--- config.mk ---
export PLATFORM = asap7
export DESIGN_NAME = bus_arbiter
export DESIGN_NICKNAME = d
export VERILOG_FILES = /design/src/rtl/bus_arbiter.sv
export SDC_FILE = /design/constraint.sdc
export NUM_CORES = 1
export LEC_CHECK = 0
export CAP_MARGIN = 30
export CORE_AREA = 1 1 5.6 5.8
export CORNER = WC
export DETAILED_ROUTE_END_ITERATION = 8
export DIE_AREA = 0 0 6.6 6.8
export DONT_BUFFER_PORTS = 1
export GPL_TIMING_DRIVEN = 0
export PLACE_DENSITY = 0.68
export SLEW_MARGIN = 20
export SYNTH_ARGS = -nofsm -noshare
export SYNTH_HDL_FRONTEND = slang
export SYNTH_SLANG_ARGS = --single-unit
--- constraint.sdc ---
# times in ps, capacitances in fF
create_clock -name clk -period 310 [get_ports clk]
set_input_delay 15.5 -clock clk [delete_from_list [all_inputs] [get_ports clk]]
set_output_delay 15.5 -clock clk [all_outputs]
set_load 2 [all_outputs]
--- src/rtl/bus_arbiter.sv ---
// Round-robin bus arbiter: registered one-hot grant and binary mux select, with a turnaround cycle between owners.
// Optional ownership watchdog enabled by defining ARB_TIMEOUT_EN.
//
// state | meaning
// IDLE  | bus free; arbitrate among requests starting at ptr
// OWN   | one master holds the bus until it drops req (or the watchdog fires)
// TURN  | one turnaround cycle with no grant before the next arbitration
module bus_arbiter #(
  parameter int NUM_REQ        = 4,
  parameter int SEL_WIDTH      = 2,
  parameter int TIMEOUT_CYCLES = 16
) (
  input  logic                 clk,
  input  logic                 reset,
  input  logic [NUM_REQ-1:0]   req,
  output logic [NUM_REQ-1:0]   grant,
  output logic [SEL_WIDTH-1:0] sel,
  output logic                 bus_busy,
  output logic                 timeout
);

  if (NUM_REQ < 2 || NUM_REQ > 8 || NUM_REQ > (2 ** SEL_WIDTH) || TIMEOUT_CYCLES < 1) begin : g_param_err
    $error("bus_arbiter: illegal parameter combination");
  end

  typedef enum logic [1:0] {IDLE, OWN, TURN} state_t;

  state_t               state, state_nx;
  logic [SEL_WIDTH-1:0] ptr, ptr_nx;
  logic [SEL_WIDTH-1:0] win;
  logic [SEL_WIDTH:0]   idx;
  logic                 found;
  logic [NUM_REQ-1:0]   grant_nx;
  logic [SEL_WIDTH-1:0] sel_nx;
  logic                 busy_nx;
  logic                 owner_req;
  logic                 revoke;
  logic                 release_own;

  // In OWN exactly one grant bit is set, so this is req[owner].
  assign owner_req   = |(req & grant);
  assign release_own = (state == OWN) && (!owner_req || revoke);

  // Rotating scan: first requester at or after ptr, wrapping at NUM_REQ.
  always_comb begin
    found = 1'b0;
    win   = '0;
    idx   = '0;
    for (int i = 0; i < NUM_REQ; i++) begin
      idx = {1'b0, ptr} + (SEL_WIDTH+1)'(i);
      if (idx >= (SEL_WIDTH+1)'(NUM_REQ)) idx = idx - (SEL_WIDTH+1)'(NUM_REQ);
      if (!found && req[idx[SEL_WIDTH-1:0]]) begin
        found = 1'b1;
        win   = idx[SEL_WIDTH-1:0];
      end
    end
  end

`ifdef ARB_TIMEOUT_EN
  localparam int CNT_W = (TIMEOUT_CYCLES > 1) ? $clog2(TIMEOUT_CYCLES) : 1;

  logic [CNT_W-1:0] cnt;

  assign revoke = (state == OWN) && owner_req && (cnt == CNT_W'(TIMEOUT_CYCLES - 1));

  always_ff @(posedge clk) begin
    if (reset) begin
      cnt     <= '0;
      timeout <= 1'b0;
    end else begin
      cnt     <= (state == OWN) ? cnt + 1'b1 : '0;
      timeout <= revoke;
    end
  end
`else
  assign revoke  = 1'b0;
  assign timeout = 1'b0;
`endif

  always_ff @(posedge clk) begin
    if (reset) begin
      state    <= IDLE;
      grant    <= '0;
      sel      <= '0;
      bus_busy <= 1'b0;
      ptr      <= '0;
    end else begin
      state    <= state_nx;
      grant    <= grant_nx;
      sel      <= sel_nx;
      bus_busy <= busy_nx;
      ptr      <= ptr_nx;
    end
  end

  always_comb begin
    state_nx = state;
    case (state)
      IDLE:    if (|req) state_nx = OWN;
      OWN:     if (release_own) state_nx = TURN;
      TURN:    state_nx = IDLE;
      default: state_nx = IDLE;
    endcase
  end

  // sel is left untouched on release so the mux keeps the last owner.
  always_comb begin
    grant_nx = grant;
    sel_nx   = sel;
    busy_nx  = bus_busy;
    ptr_nx   = ptr;
    case (state)
      IDLE: begin
        if (|req) begin
          grant_nx = NUM_REQ'(1) << win;
          sel_nx   = win;
          busy_nx  = 1'b1;
        end
      end
      OWN: begin
        if (release_own) begin
          grant_nx = '0;
          busy_nx  = 1'b0;
          ptr_nx   = (sel == SEL_WIDTH'(NUM_REQ - 1)) ? '0 : sel + 1'b1;
        end
      end
      default: ;
    endcase
  end

endmodule
--- asap7_excerpts/config.mk ---
# From asap7/config.mk (excerpt)
# A value set with ?= is a default, which the design's own settings replace.
export DONT_USE_CELLS          = *x1p*_ASAP7* *xp*_ASAP7*
export DONT_USE_CELLS          += SDF* ICG*
export IO_PLACER_H             ?= M4
export IO_PLACER_V             ?= M5
export MIN_ROUTING_LAYER       ?= M2
export MIN_CLK_ROUTING_LAYER   ?= M4
export MAX_ROUTING_LAYER       ?= M7
--- asap7_excerpts/tech.lef ---
# From asap7/lef/asap7_tech_1x_201209.lef (excerpt)
LAYER M1
  TYPE ROUTING ;
  DIRECTION VERTICAL ;
  PITCH 0.036 ;
  WIDTH 0.018 ;
END M1
LAYER M2
  TYPE ROUTING ;
  DIRECTION HORIZONTAL ;
  WIDTH 0.018 ;
  PITCH 0.045 0.036 ;
END M2
LAYER M3
  TYPE ROUTING ;
  DIRECTION VERTICAL ;
  PITCH 0.036 ;
  WIDTH 0.018 ;
END M3
LAYER M4
  TYPE ROUTING ;
  DIRECTION HORIZONTAL ;
  PITCH 0.048 ;
  WIDTH 0.024 ;
END M4
LAYER M5
  TYPE ROUTING ;
  DIRECTION VERTICAL ;
  PITCH 0.048 ;
  WIDTH 0.024 ;
END M5
LAYER M6
  TYPE ROUTING ;
  DIRECTION HORIZONTAL ;
  PITCH 0.064 ;
  WIDTH 0.032 ;
END M6
LAYER M7
  TYPE ROUTING ;
  DIRECTION VERTICAL ;
  PITCH 0.064 ;
  WIDTH 0.032 ;
  TYPE ROUTING ;
  DIRECTION VERTICAL ;
END M7
# From asap7/lef/asap7sc7p5t_28_R_1x_220121a.lef (excerpt)
SITE asap7sc7p5t
  CLASS CORE ;
  SIZE 0.054 BY 0.270 ;
END asap7sc7p5t
--- asap7_excerpts/setRC.tcl ---
# From asap7/setRC.tcl (excerpt)
# kohm/um and fF/um, for estimates until the routed wires are extracted.
set_layer_rc -layer M2 -resistance 4.62311E-02 -capacitance 1.84542E-01
set_layer_rc -layer M3 -resistance 3.63251E-02 -capacitance 1.53955E-01
set_layer_rc -layer M4 -resistance 2.03083E-02 -capacitance 1.89434E-01
set_layer_rc -layer M5 -resistance 1.93005E-02 -capacitance 1.71593E-01
set_layer_rc -layer M6 -resistance 1.18619E-02 -capacitance 1.76146E-01
set_layer_rc -layer M7 -resistance 1.25311E-02 -capacitance 1.47030E-01
set_wire_rc -signal -resistance 3.23151E-02 -capacitance 1.73323E-01
set_wire_rc -clock -resistance 5.13971E-02 -capacitance 1.44549E-01
--- asap7_excerpts/cells.lib ---
/* An excerpt, not the whole library; the values are those that the flow read. It holds, for a
   selection of cell families, the type with the most total area after synthesis of run 1. Some
   cells of the worst setup path after layout of run 1 are included. Some of that path's arcs have
   their delay table, in full. Where several tables fit an arc's edges, the slowest sets its delay;
   tables that set no delay on this path are left out. Further tables are examples, with their first
   few index points only. Units and nominal conditions, the same in each file, are given once.
   Everything else is left out. */
/* asap7/lib/NLDM/asap7sc7p5t_AO_RVT_SS_nldm_211120.lib.gz */
library (asap7sc7p5t_AO_RVT_SS_nldm_211120) {
  delay_model : table_lookup;
  capacitive_load_unit (1,ff);
  leakage_power_unit : "1pW";
  time_unit : "1ps";
  voltage_unit : "1V";
  nom_temperature : 100;
  nom_voltage : 0.63;
  operating_conditions (PVT_0P63V_100C) {
    process : 1;
    temperature : 100;
    voltage : 0.63;
  }
  lu_table_template (delay_template_7x7_x1) {
    variable_1 : input_net_transition;
    variable_2 : total_output_net_capacitance;
  }
  cell (AO32x1_ASAP7_75t_R) {
    area : 0.11664;
    pin (Y) {
      direction : output;
      function : "(A1 * A2 * A3) + (B1 * B2)";
      timing () {
        related_pin : "A2";
        timing_sense : positive_unate;
        timing_type : combinational;
        when : "(A1 * A3 * B1 * !B2)";
        cell_rise (delay_template_7x7_x1) {
          index_1 ("5, 10, 20, 40, 80, 160, 320");
          index_2 ("0.72, 1.44, 2.88, 5.76, 11.52, 23.04, 46.08");
          values ( \
            "32.6823, 38.5894, 48.8499, 67.8632, 104.934, 178.65, 325.829", \
            "34.0297, 39.9348, 50.2149, 69.2184, 106.287, 180.004, 327.182", \
            "36.5737, 42.472, 52.7516, 71.7593, 108.837, 182.559, 329.738", \
            "41.4981, 47.4199, 57.7068, 76.7396, 113.823, 187.557, 334.741", \
            "49.4339, 55.4756, 65.9371, 85.0961, 122.218, 195.981, 343.174", \
            "60.6815, 67.0039, 77.599, 96.9493, 134.252, 208.145, 355.286", \
            "75.6254, 82.4974, 93.6431, 113.169, 150.546, 224.967, 372.212" \
          );
        }
      }
    }
    pin (A1) {
      direction : input;
      capacitance : 0.466978;
    }
    pin (A2) {
      direction : input;
      capacitance : 0.382854;
    }
    pin (A3) {
      direction : input;
      capacitance : 0.431154;
    }
    pin (B1) {
      direction : input;
      capacitance : 0.415392;
    }
    pin (B2) {
      direction : input;
      capacitance : 0.373094;
    }
  }
}
/* asap7/lib/NLDM/asap7sc7p5t_INVBUF_RVT_SS_nldm_220122.lib.gz */
library (asap7sc7p5t_INVBUF_RVT_SS_nldm_211120) {
  power_lut_template (power_template_7x7_x1) {
    variable_1 : input_transition_time;
    variable_2 : total_output_net_capacitance;
  }
  cell (BUFx6f_ASAP7_75t_R) {
    area : 0.1458;
    leakage_power () {
      value : 5657.71;
    }
    pin (Y) {
      direction : output;
      function : "A";
      internal_power () {
        related_pin : "A";
        rise_power (power_template_7x7_x1) {
          index_1 ("5, 10, 20");
          index_2 ("2.88, 5.76");
          values ( \
            "0.393407, 0.41015", \
            "0.3888, 0.405204", \
            "0.377528, 0.391107" \
          );
        }
      }
    }
    pin (A) {
      direction : input;
      capacitance : 1.11924;
    }
  }
}
/* asap7/lib/NLDM/asap7sc7p5t_OA_RVT_SS_nldm_211120.lib.gz */
library (asap7sc7p5t_OA_RVT_SS_nldm_211120) {
  lu_table_template (delay_template_7x7_x1) {
    variable_1 : input_net_transition;
    variable_2 : total_output_net_capacitance;
  }
  cell (OA211x2_ASAP7_75t_R) {
    area : 0.11664;
    leakage_power () {
      value : 2244.72;
    }
    pin (Y) {
      direction : output;
      function : "(A1 * B * C) + (A2 * B * C)";
    }
    pin (A1) {
      direction : input;
      capacitance : 0.452518;
    }
    pin (A2) {
      direction : input;
      capacitance : 0.481403;
    }
    pin (B) {
      direction : input;
      capacitance : 0.364942;
    }
    pin (C) {
      direction : input;
      capacitance : 0.375156;
    }
  }
  cell (OA21x2_ASAP7_75t_R) {
    area : 0.10206;
    pin (Y) {
      direction : output;
      function : "(A1 * B) + (A2 * B)";
      timing () {
        related_pin : "A2";
        timing_sense : positive_unate;
        timing_type : combinational;
        cell_fall (delay_template_7x7_x1) {
          index_1 ("5, 10, 20, 40, 80, 160, 320");
          index_2 ("1.44, 2.88, 5.76, 11.52, 23.04, 46.08, 92.16");
          values ( \
            "36.3542, 41.6425, 50.3107, 65.4492, 93.8916, 149.887, 261.491", \
            "37.5115, 42.8057, 51.4947, 66.6282, 95.089, 151.069, 262.691", \
            "40.2472, 45.5464, 54.2292, 69.3836, 97.8438, 153.856, 265.462", \
            "46.4492, 51.7218, 60.1648, 75.3019, 103.77, 159.76, 271.35", \
            "56.8295, 62.3002, 71.2346, 86.4536, 114.849, 170.728, 282.341", \
            "70.5312, 76.339, 85.5369, 101.148, 129.934, 185.633, 297.183", \
            "88.6394, 95.0506, 104.884, 120.912, 149.792, 206.081, 318.103" \
          );
        }
      }
    }
    pin (A1) {
      direction : input;
      capacitance : 0.513005;
    }
    pin (A2) {
      direction : input;
      capacitance : 0.542924;
    }
    pin (B) {
      direction : input;
      capacitance : 0.531608;
    }
  }
}
/* asap7/lib/NLDM/asap7sc7p5t_SEQ_RVT_SS_nldm_220123.lib */
library (asap7sc7p5t_SEQ_RVT_SS_nldm_220123) {
  power_lut_template (passive_power_template_7x1) {
    variable_1 : input_transition_time;
  }
  cell (DFFHQNx1_ASAP7_75t_R) {
    area : 0.2916;
    leakage_power () {
      value : 3148.24;
    }
    pin (QN) {
      direction : output;
      function : "IQN";
    }
    pin (CLK) {
      direction : input;
      capacitance : 0.446638;
      internal_power () {
        when : "(!D * !QN)";
        fall_power (passive_power_template_7x1) {
          index_1 ("5, 10, 20");
          values ( \
            "0.451302, 0.449199, 0.445102" \
          );
        }
      }
    }
    pin (D) {
      direction : input;
      capacitance : 0.524726;
    }
    ff (IQN,IQNN) {
      clocked_on : "CLK";
      next_state : "!D";
    }
  }
}
## The excerpt's cells in the synthesized netlist of run 1

Instances and area:

| library cell | number | total area (um^2) |
|---|---|---|
| DFFHQNx1 | 11 | 3.208 |
| BUFx6f | 4 | 0.583 |
| OA211x2 | 5 | 0.583 |
| AO32x1 | 4 | 0.467 |
| OA21x2 | 4 | 0.408 |
| types not in the excerpt (19) | 51 | 4.651 |
| total | 79 | 9.900 |

## Worst setup path after layout of run 1, arc by arc

With extracted wires. A load is pins plus wire; the timer also models wire resistance, so a delay can differ from the table's value at that load.

- Path kind: reg-to-reg
- Launch clock arrival: 58.0 ps

Arc by arc:

| library cell | pins | edges | wire delay to the input (ps) | slew at the input (ps) | fanout | output load (fF) | arc delay (ps) |
|---|---|---|---|---|---|---|---|
| DFFHQNx1 | CLK->QN | rise->fall | 0.0 | 30.7 | 5 | 3.21 | 101.4 |
| AND2x2 | A->Y | fall->fall | 0.4 | 58.8 | 1 | 0.59 | 45.1 |
| OA21x2 | A2->Y | fall->fall | 0.0 | 12.7 | 2 | 1.43 | 38.2 |
| AOI221x1 | C->Y | fall->rise | 0.1 | 17.6 | 3 | 1.92 | 33.3 |
| AO32x1 | A2->Y | rise->rise | 0.3 | 61.7 | 1 | 0.62 | 44.9 |
| BUFx2 | A->Y | rise->rise | 0.1 | 19.9 | 1 | 0.59 | 26.7 |

- Data arrival time: 348.7 ps
- Required time: 352.3 ps
- Setup slack: 3.6 ps

==> flow_metrics.py, run 1 <==
metrics = {
    "sta": {
        "timing.final.hold_violations": 0,
        "worstMarginPinSlew_ps": 69.68,
        "relSlewSlack_pct": 78.22,
        "rsz0062_at_grt": "yes",
        "fin_tns_setup_ps": 0,
        "fin_crit_sh_pct": 98.84,
        "clock.fmax_mhz": 3264,
        "period_minus_slack_ps": 306.4,
        "finClkSkew_ps": 4.306,
        "slew_violations": 0,
        "setup_viol": 0,
    },
    "placement": {
        "dp_hpwl_microns": 128.4,
        "finalWeightedCongestion": 0.4768,
        "placed_area_sq_um": 10.89,
        "io_buffers": 0,
    },
    "finish": {
        "antenna_cells": 0,
        "layout_commonest_cell": "BUFx2",
        "synthToLayoutAreaGrowth_pct": 11.49,
        "fin_nets": 91,
        "n_fill_cell": 121,
        "postLayoutCellArea_sq_um": 11.04,
        "drive_above_1_share_pct": 46.43,
        "layout_common_cells": "BUFx2, INVx1, DFFHQNx1, AND2x2, OA211x2",
    },
    "worst_setup_path": {
        "criticalPathCategory": "reg -> reg",
        "reg2reg_from": "ptr[1]$_SDFFE_PP0P_",
        "crit_cells": 5,
        "cp_top_family": "compound AO/OA/AOI/OAI gates",
        "cp-end-kind": "flip-flop",
        "arrival_ps": 349,
        "crit_required_ps": 352,
        "crit_path_max_fanout": 5,
        "critical_path.endpoint": "grant[1]$_SDFFE_PP0P_",
        "reg2regPathDepth": 5,
        "cpPeakStageDelay_ps": 101,
        "crit_slowest_cell": "DFFHQNx1",
        "worstSetupStartpoint": "ptr[1]$_SDFFE_PP0P_",
        "critPathBufInv": 1,
        "worstSetupStartpointType": "flip-flop",
        "crit_path_cell_trace": "AND2x2, OA21x2, AOI221x1, AO32x1, BUFx2",
        "r2r_slack_ps": 4,
        "rr_endpoint": "grant[1]$_SDFFE_PP0P_",
    },
    "global_routing": {
        "grt_pass1_vias": 650,
        "grt_max_degree": 8,
        "track_usage_pct": 5.084,
        "grt_pass1_wl_microns": 278,
        "grt_overflow_total": 0,
    },
    "logic_synthesis": {
        "synth_nets": 85,
        "yosysSeqAreaShare_pct": 32.40,
        "yosysTopAreaCellShare_pct": 32.40,
        "synthFlopType": "DFFHQNx1",
        "synth.distinct_cells": 24,
        "ys_seq_elements": 11,
        "synthesis.area_sq_um": 9.900,
        "synth_comb_area_leader": "compound AO/OA/AOI/OAI gates",
        "avgSynthCellArea_sq_um": 0.1253,
        "synth_area_leaders": "DFFHQNx1, BUFx6f, OA211x2, INVx1, AO32x1",
        "synth_xor_area_share_pct": 1.620,
        "synthCells": 79,
        "synth_largest_area_cell": "DFFHQNx1",
        "synth_fa_ha_area_share_pct": 0,
        "synth_async_sr_flop_share_pct": 0,
        "yosys.area_share.simple_pct": 14.58,
        "yosys_warnings": 1,
        "synth_compound_area_share_pct": 32.84,
    },
    "cts": {
        "cts_max_level": 1,
        "insertion_delay_ps": 59,
        "cts_tree": "built",
        "root_buffer": "BUFx2",
        "cts.sinks": 11,
        "cts_max_path_buffers": 2,
        "cts-buffers-inserted": 3,
        "path_clk_slew_ps": 32,
    },
    "floorplan": {
        "die_w_microns": 6.600,
        "start_util_pct": 47.55,
        "fp-row-count": 17,
        "coreArea_sq_um": 20.82,
        "die_area_sq_um": 44.88,
        "num_io_pins": 14,
        "die_h_microns": 6.800,
    },
    "run_status": {
        "outcome": "complete, no violations",
    },
    "drt": {
        "wire_per_inst_microns": 1.441,
        "detail_route.first_pass.iterations": 2,
        "drc_errors": 0,
        "drt_iter0_markers": 6,
        "via_per_inst": 5.712,
        "vias": 674,
        "routed_wl_microns": 170,
        "drtAntennaViolNets": 0,
    },
    "run": {
        "maxCapViolCount": 0,
    },
    "pwr": {
        "peakVddDrop_mv": 3.057,
        "leakagePower_nw": 123.4,
        "p_per_area_nw_per_um2": 9368,
    },
    "worst_hold_path": {
        "hold_class": "in -> reg",
    },
}
==> worst min-delay path, delay by kind of cell <==
kind,cells,cell delay [ps]
AO/OA/AOI/OAI,3,74
==> through the flow <==
| stage | std cells | hold slack [ps] | power (W) | util [%] | worst slack, ps |
|---|---|---|---|---|---|
| global placement | 113 | 26.73 | 0.00008548 | 52.31 | -11.06 |
| global route | 118 | 5.860 | 0.0001071 | 53.01 | -6.522 |
| CTS | 119 | 8.150 | 0.0001039 | 53.29 | 0.3680 |
| floorplan | 79 | 25.62 | 0.00008235 | - | -5.874 |
| finish | 118 | 7.444 | 0.0001034 | 53.01 | 3.601 |
| detailed placement | 113 | 26.70 | 0.00008581 | 52.31 | -13.18 |
==> synth_stat cells (2+ instances only) <==
master,count
DFFHQNx1,11
INVx1,11
BUFx2,6
AND2x2,5
OA211x2,5
AO21x1,4
AO32x1,4
BUFx6f,4
INVx3,4
OA21x2,4
OR4x1,4
NAND2x1,3
AO22x2,2
OA31x2,2
==> layer usage <==
metal / wire length [microns] / share of wire (%) / track usage [%] / up-vias
M3: 85 / 50 / 10.56 / 30
M1: - / - / - / 277
M6: 0 / 0 / 0 / 0
M7: 0 / 0 / 0 / -
M4: 16 / 9.4 / 3.718 / 10
M2: 59 / 35 / 9.153 / 357
M5: 9 / 5.3 / 1.407 / 0
==> worst min-delay path by stage <==
stage	cells after the start	from	slack [ps]	to
floorplan	2	reset	26	state[1]$_SDFFE_PP0P_
global placement	2	reset	27	state[1]$_SDFFE_PP0P_
detailed placement	2	reset	27	state[1]$_SDFFE_PP0P_
CTS	3	req[3]	8	grant[0]$_SDFFE_PP0P_
global route	3	reset	6	grant[2]$_SDFFE_PP0P_
finish	3	reset	7	grant[2]$_SDFFE_PP0P_
==> sequential cells by signal (all words and copies together) (netlist names) <==
signal,cells
grant,4
ptr,2
sel,2
state,2
bus_busy,1
==> repair_timing <==
item | 4_1_cts | 5_1_grt
hold endpoints to repair | 4 | 0
pin swaps | 10 | 3
setup buffers | 5 | 0
setup endpoints to repair | 6 | 3
gates cloned | 0 | 0
hold buffers | 2 | 0
resized for setup | 1 | 1
==> cell families after synthesis <==
| group | count (synthesis) |
|---|---|
| XOR/XNOR | 1 |
| flip-flops | 11 |
| buffers and inverters | 25 |
| other | 1 |
| AO/OA/AOI/OAI | 26 |
| AND/OR/NAND/NOR | 15 |
==> power breakdown <==
group | internal, W | switching (W) | leakage, nW
sequential | 0.0000413 | 0.00000432 | 30.2
clock | 0.0000102 | 0.0000107 | 3.77
combinational | 0.0000187 | 0.0000180 | 89.4
==> final cells by class <==
type | instances | area, sq um | area share (%)
Multi-Input combinational cell | 42 | 4.913 | 44.52
Sequential cell | 11 | 3.208 | 29.06
Tap cell | 34 | 0.9914 | 8.983
Inverter | 15 | 0.7727 | 7.001
Timing Repair Buffer | 7 | 0.5103 | 4.623
Buffer | 4 | 0.3062 | 2.774
Clock buffer | 4 | 0.2916 | 2.642
Tie cell | 1 | 0.04374 | 0.3963
No activity file was read; power rests on OpenSTA's default activity.
==> run 2: changes to the inputs <==
- ABC_AREA: unset -> 1
- CAP_MARGIN: 30 -> 10
- CORE_AREA: 1 1 5.6 5.8 -> 1 1 6.6 6.8
- DIE_AREA: 0 0 6.6 6.8 -> 0 0 7.6 7.8
==> flow_metrics.py, run 2 <==
metrics = {
    "finish": {
        "regMostFlops": "grant",
        "synthToLayoutAreaGrowth_pct": 23.78,
        "fin_nets": 162,
        "largest_register_ffs": 4,
        "n_fill_cell": 190,
        "layout_commonest_cell": "NAND2x1",
        "drive_above_1_share_pct": 38.06,
        "postLayoutCoreUtil_pct": 58.25,
        "antenna_cells": 0,
        "layout_common_cells": "NAND2x1, BUFx2, NOR2x1, INVx1, OAI21x1",
    },
    "worst_setup_path": {
        "crit_required_ps": 348,
        "arrival_ps": 470,
        "criticalPathCategory": "reg -> reg",
        "crit_path_max_fanout": 7,
        "cp-end-kind": "flip-flop",
        "worstSetupStartpointType": "flip-flop",
    },
    "drt": {
        "wl_m2_microns": 103,
        "drt_iter0_markers": 6,
        "vias": 1083,
        "dr_wl_m4_microns": 21,
        "drtAntennaViolNets": 0,
        "detail_route.first_pass.iterations": 2,
        "wire_per_inst_microns": 1.340,
        "drc_errors": 0,
        "routed_wl_microns": 264,
        "maxUsedRoutingLayer": "M5",
        "via_per_inst": 5.497,
        "wl_m3_microns": 136,
    },
    "floorplan": {
        "num_io_pins": 14,
        "coreArea_sq_um": 31.54,
        "start_util_pct": 47.06,
        "fp-row-count": 21,
        "die_area_sq_um": 59.28,
        "die_h_microns": 7.800,
        "die_w_microns": 7.600,
    },
    "cts": {
        "cts.sinks": 11,
        "root_buffer": "BUFx2",
        "cts_max_level": 1,
        "insertion_delay_ps": 61,
        "path_clk_slew_ps": 37,
        "cts_tree": "built",
        "cts_max_path_buffers": 2,
        "cts-buffers-inserted": 3,
    },
    "logic_synthesis": {
        "yosys_warnings": 1,
        "synthesis.area_sq_um": 14.84,
        "yosysSeqAreaShare_pct": 21.61,
        "synth_nets": 140,
        "synth_largest_area_cell": "DFFHQNx1",
        "synth.top_cells.by_count": "NAND2x1, INVx1, NOR2x1",
        "yosysTopAreaCellShare_pct": 21.61,
        "synth_area_leaders": "DFFHQNx1, NAND2x1, OAI21x1, NOR2x1, AOI21x1",
        "avgSynthCellArea_sq_um": 0.1108,
        "synth.distinct_cells": 24,
        "synth_async_sr_flop_share_pct": 0,
        "synthCells": 134,
        "yosysMostFrequentCell": "NAND2x1",
        "synthFlopType": "DFFHQNx1",
        "ys_seq_elements": 11,
    },
    "sta": {
        "relSlewSlack_pct": 67.56,
        "clock.fmax_mhz": 2315,
        "hold-worst-slack_ps": 12.77,
        "setup_viol": 6,
        "slew_violations": 0,
        "fin_tns_setup_ps": -702.9,
        "worstMarginPinSlew_ps": 103.8,
        "post-route-worst-setup-slack_ps": -121.9,
        "period_minus_slack_ps": 431.9,
        "timing.final.hold_violations": 0,
        "fin_crit_sh_pct": 139.3,
        "rsz0062_at_grt": "yes",
        "finClkSkew_ps": 6.041,
    },
    "global_routing": {
        "grt_max_degree": 9,
        "grt_overflow_total": 0,
        "track_usage_pct": 5.900,
        "grt_pass1_wl_microns": 456,
        "grt_pass1_vias": 1078,
    },
    "worst_hold_path": {
        "hold_class": "in -> reg",
    },
    "run_status": {
        "violations": "negative setup slack",
        "outcome": "complete, but fails checks",
    },
    "placement": {
        "finalWeightedCongestion": 0.4768,
        "dp_hpwl_microns": 210.2,
        "io_buffers": 0,
    },
    "run": {
        "maxCapViolCount": 0,
    },
    "pwr": {
        "peakVddDrop_mv": 7.704,
        "leakagePower_nw": 205.4,
        "p_per_area_nw_per_um2": 17890,
        "power_w": 0.0003286,
    },
}
[run 2: worst paths after layout]
check / start / end / slack [ps] / depth (start not counted)
worst min register to register: sel[0]$_SDFFE_PP0P_ / ptr[0]$_SDFFE_PP0P_ / 105 / 1
worst max-delay path: ptr[0]$_SDFFE_PP0P_ / grant[2]$_SDFFE_PP0P_ / -122 / 11
worst max register to register: ptr[0]$_SDFFE_PP0P_ / grant[2]$_SDFFE_PP0P_ / -122 / 11
worst min-delay path: reset / sel[1]$_SDFFE_PP0P_ / 13 / 4
[run 2: kinds of logic (layout without fill, tap and decap cells)]
kind of cell | Yosys count | in the layout | synth area share, %
AND/OR/NAND/NOR | 61 | 61 | 39.10
AO/OA/AOI/OAI | 34 | 34 | 26.23
other | 1 | 1 | 0.2947
XOR/XNOR | 2 | 2 | 2.161
flip-flops | 11 | 11 | 21.61
buffers and inverters | 25 | 46 | 10.61
[run 2: critical path, stage by stage (launching register included)]
cell      delay [ps]
DFFHQNx1          85
BUFx6f            41
BUFx12f           30
AND2x2            29
OAI21x1           18
NAND2x1           41
NOR2x1            27
NAND3x1           38
NAND2x1           26
AOI21x1           30
NAND2x1           23
AOI21x1           19
[run 2: area by class of cell]
cell class	count	area [sq um]	share of cell area [%]
plain buffers	4	0.5540	3.016
clock buffers	4	0.4228	2.302
well taps	42	1.225	6.667
repair buffers	17	1.371	7.460
multi-input cells	97	10.38	56.51
inverters	21	1.166	6.349
tie cells	1	0.04374	0.2381
flip-flops and latches	11	3.208	17.46
[run 2: metrics by stage]
stage	setup WS [ps]	cells	instance area, sq um
final	-121.9	197	18.37
after global routing	-138.8	197	18.37
after CTS	-119.9	194	17.96
after detailed placement	-119.0	176	16.21
after global placement	-116.2	176	16.21
after floorplan	-95.44	134	14.99
[run 2: where the power goes]
part | internal, W | switching (W)
Combinational | 0.0000991 | 0.000136
Sequential | 0.0000547 | 0.00000810
Clock | 0.0000183 | 0.0000118
Total | 0.000172 | 0.000156
[run 2: timing repair]
item | 4_1_cts | 5_1_grt
pin swaps | 7 | 14
endpoints found under the setup margin | 9 | 9
hold buffers | 4 | 0
setup buffers | 9 | 3
endpoints found under the hold margin | 6 | 0
gates cloned | 1 | 0
resized for setup | 9 | 6
[run 2: routing by layer]
metal	vias to the layer above	GRT usage, %
M7	-	0
M2	570	12.64
M3	47	12.49
M4	5	2.274
M6	0	0
M1	461	-
M5	0	1.165
==> run 3: changes to the inputs <==
- CTS_BUF_LIST: unset -> BUFx4_ASAP7_75t_R BUFx8_ASAP7_75t_R
==> flow_metrics.py, run 3 (same netlist as run 2, synthesis figures left out) <==
metrics = {
    "run_status": {
        "outcome": "complete, but fails checks",
        "violations": "negative setup slack",
    },
    "floorplan": {
        "die_h_microns": 7.800,
        "fp-row-count": 21,
        "coreArea_sq_um": 31.54,
        "die_area_sq_um": 59.28,
        "num_io_pins": 14,
        "start_util_pct": 47.06,
        "die_w_microns": 7.600,
    },
    "run": {
        "maxCapViolCount": 0,
    },
    "cts": {
        "cts-buffers-inserted": 3,
        "cts_max_level": 1,
        "cts_tree": "built",
        "insertion_delay_ps": 70,
        "cts.sinks": 11,
        "root_buffer": "BUFx4",
        "path_clk_slew_ps": 27,
        "cts_max_path_buffers": 2,
    },
    "finish": {
        "antenna_cells": 0,
        "largest_register_ffs": 4,
        "fin_nets": 161,
        "regMostFlops": "grant",
        "drive_above_1_share_pct": 37.01,
        "postLayoutCellArea_sq_um": 18.18,
        "synthToLayoutAreaGrowth_pct": 22.50,
        "layout_common_cells": "NAND2x1, BUFx2, NOR2x1, INVx1, OAI21x1",
        "layout_commonest_cell": "NAND2x1",
    },
    "drt": {
        "dr_wl_m4_microns": 21,
        "detail_route.first_pass.iterations": 2,
        "via_per_inst": 5.485,
        "drt_iter0_markers": 5,
        "wire_per_inst_microns": 1.327,
        "routed_wl_microns": 260,
        "drc_errors": 0,
        "wl_m3_microns": 133,
        "vias": 1075,
        "wl_m2_microns": 102,
        "drtAntennaViolNets": 0,
    },
    "worst_setup_path": {
        "crit_slowest_cell": "DFFHQNx1",
        "crit_required_ps": 358,
        "reg2regPathDepth": 11,
        "worstSetupStartpointType": "flip-flop",
        "cpPeakStageDelay_ps": 81,
        "reg2reg_from": "ptr[0]$_SDFFE_PP0P_",
        "r2r_slack_ps": -115,
        "criticalPathCategory": "reg -> reg",
        "rr_endpoint": "grant[2]$_SDFFE_PP0P_",
        "crit_path_cell_trace": "BUFx6f, BUFx4f, NOR2x1, OAI21x1, NAND2x1, NOR2x1, NAND3x1, NAND2x1, AOI21x1, NAND2x1, AOI21x1",
        "arrival_ps": 473,
        "crit_path_max_fanout": 7,
        "cp-end-kind": "flip-flop",
        "path_common_cell": "NAND2x1",
    },
    "sta": {
        "hold-worst-slack_ps": 7.257,
        "slew_violations": 0,
        "period_minus_slack_ps": 424.8,
        "fin_crit_sh_pct": 137.0,
        "relSlewSlack_pct": 67.45,
        "finClkSkew_ps": 3.811,
        "post-route-worst-setup-slack_ps": -114.8,
        "worstMarginPinSlew_ps": 104.1,
        "setup_viol": 6,
        "rsz0062_at_grt": "yes",
        "timing.final.hold_violations": 0,
        "clock.fmax_mhz": 2354,
    },
    "pwr": {
        "peakVddDrop_mv": 8.034,
        "p_per_area_nw_per_um2": 17620,
        "leakagePower_nw": 200.7,
    },
    "global_routing": {
        "grt_overflow_total": 0,
        "grt_pass1_wl_microns": 455,
        "grt_pass1_vias": 1071,
        "grt_max_degree": 9,
        "track_usage_pct": 5.900,
    },
    "placement": {
        "io_buffers": 0,
        "finalWeightedCongestion": 0.4768,
        "dp_hpwl_microns": 210.2,
        "placed_area_sq_um": 16.21,
    },
    "worst_hold_path": {
        "hold_start": "reset",
        "hold_class": "in -> reg",
        "hold-path-cell-count": 4,
        "min_to": "sel[1]$_SDFFE_PP0P_",
    },
}
==> run 3: cell types whose count changed in the layout (fill, tap and decap cells not counted), sizes merged <==
cell / change
BUF: -2
INV: +1
==> run 3: through the flow <==
stage | total power, W | worst slack, ps | instances | TNS (ps) | utilization, %
after floorplan | 0.0002501 | -95.44 | 134 | -531.1 | -
after global placement | 0.0002651 | -116.2 | 176 | -680.2 | 51.41
after detailed placement | 0.0002667 | -119.0 | 176 | -697.5 | 51.41
after CTS | 0.0003148 | -114.6 | 193 | -646.5 | 56.45
after global routing | 0.0003339 | -132.7 | 196 | -748.2 | 57.65
final | 0.0003203 | -114.8 | 196 | -652.4 | 57.65
==> run 3: how the worst max path moves through the flow <==
stage | start | end | slack, ps | cells past startpoint
6_report | ptr[0]$_SDFFE_PP0P_ | grant[2]$_SDFFE_PP0P_ | -115 | 11
5_1_grt | ptr[0]$_SDFFE_PP0P_ | grant[0]$_SDFFE_PP0P_ | -133 | 10
4_1_cts | ptr[0]$_SDFFE_PP0P_ | grant[2]$_SDFFE_PP0P_ | -115 | 10
3_5_place_dp | ptr[0]$_SDFFE_PP0P_ | grant[2]$_SDFFE_PP0P_ | -119 | 12
3_3_place_gp | ptr[0]$_SDFFE_PP0P_ | grant[2]$_SDFFE_PP0P_ | -116 | 11
2_1_floorplan | ptr[0]$_SDFFE_PP0P_ | grant[0]$_SDFFE_PP0P_ | -95 | 8
==> run 3: metal layers <==
layer / vias to the layer above / global-route usage, % / share of wire [%]
M1: 459 / - / -
M2: 571 / 12.64 / 39
M3: 38 / 12.33 / 51
M4: 7 / 2.274 / 8.1
M5: 0 / 1.384 / 1.2
M6: 0 / 0 / 0
M7: - / 0 / 0
==> run 3: area by class of cell <==
class,instances,area (sq um)
plain buffers,4,0.5540
repair buffers,16,1.254
well taps,42,1.225
clock inverters,1,0.05832
clock buffers,3,0.3062
fillers,189,13.36
inverters,21,1.166
flip-flops and latches,11,3.208
multi-input cells,97,10.37
tie cells,1,0.04374
==> run 3: power breakdown <==
part	switching [W]	internal, W
logic	0.000135	0.0000957
registers	0.00000810	0.0000548
clock network	0.0000120	0.0000142
==> run 3: repair_timing <==
item,4_1_cts,5_1_grt
gates cloned,1,0
hold buffers,4,0
endpoints found under the setup margin,9,9
setup buffers,8,3
gates resized for setup,9,3
hold endpoints to repair,6,0
pin swaps,10,15
==> run 3: worst max-delay path: cells and delay by family (launching register included) <==
kind	cells	cell delay, ps
simple gates	6	174
flops	1	81
buf+inv	2	78
compound gates	3	68
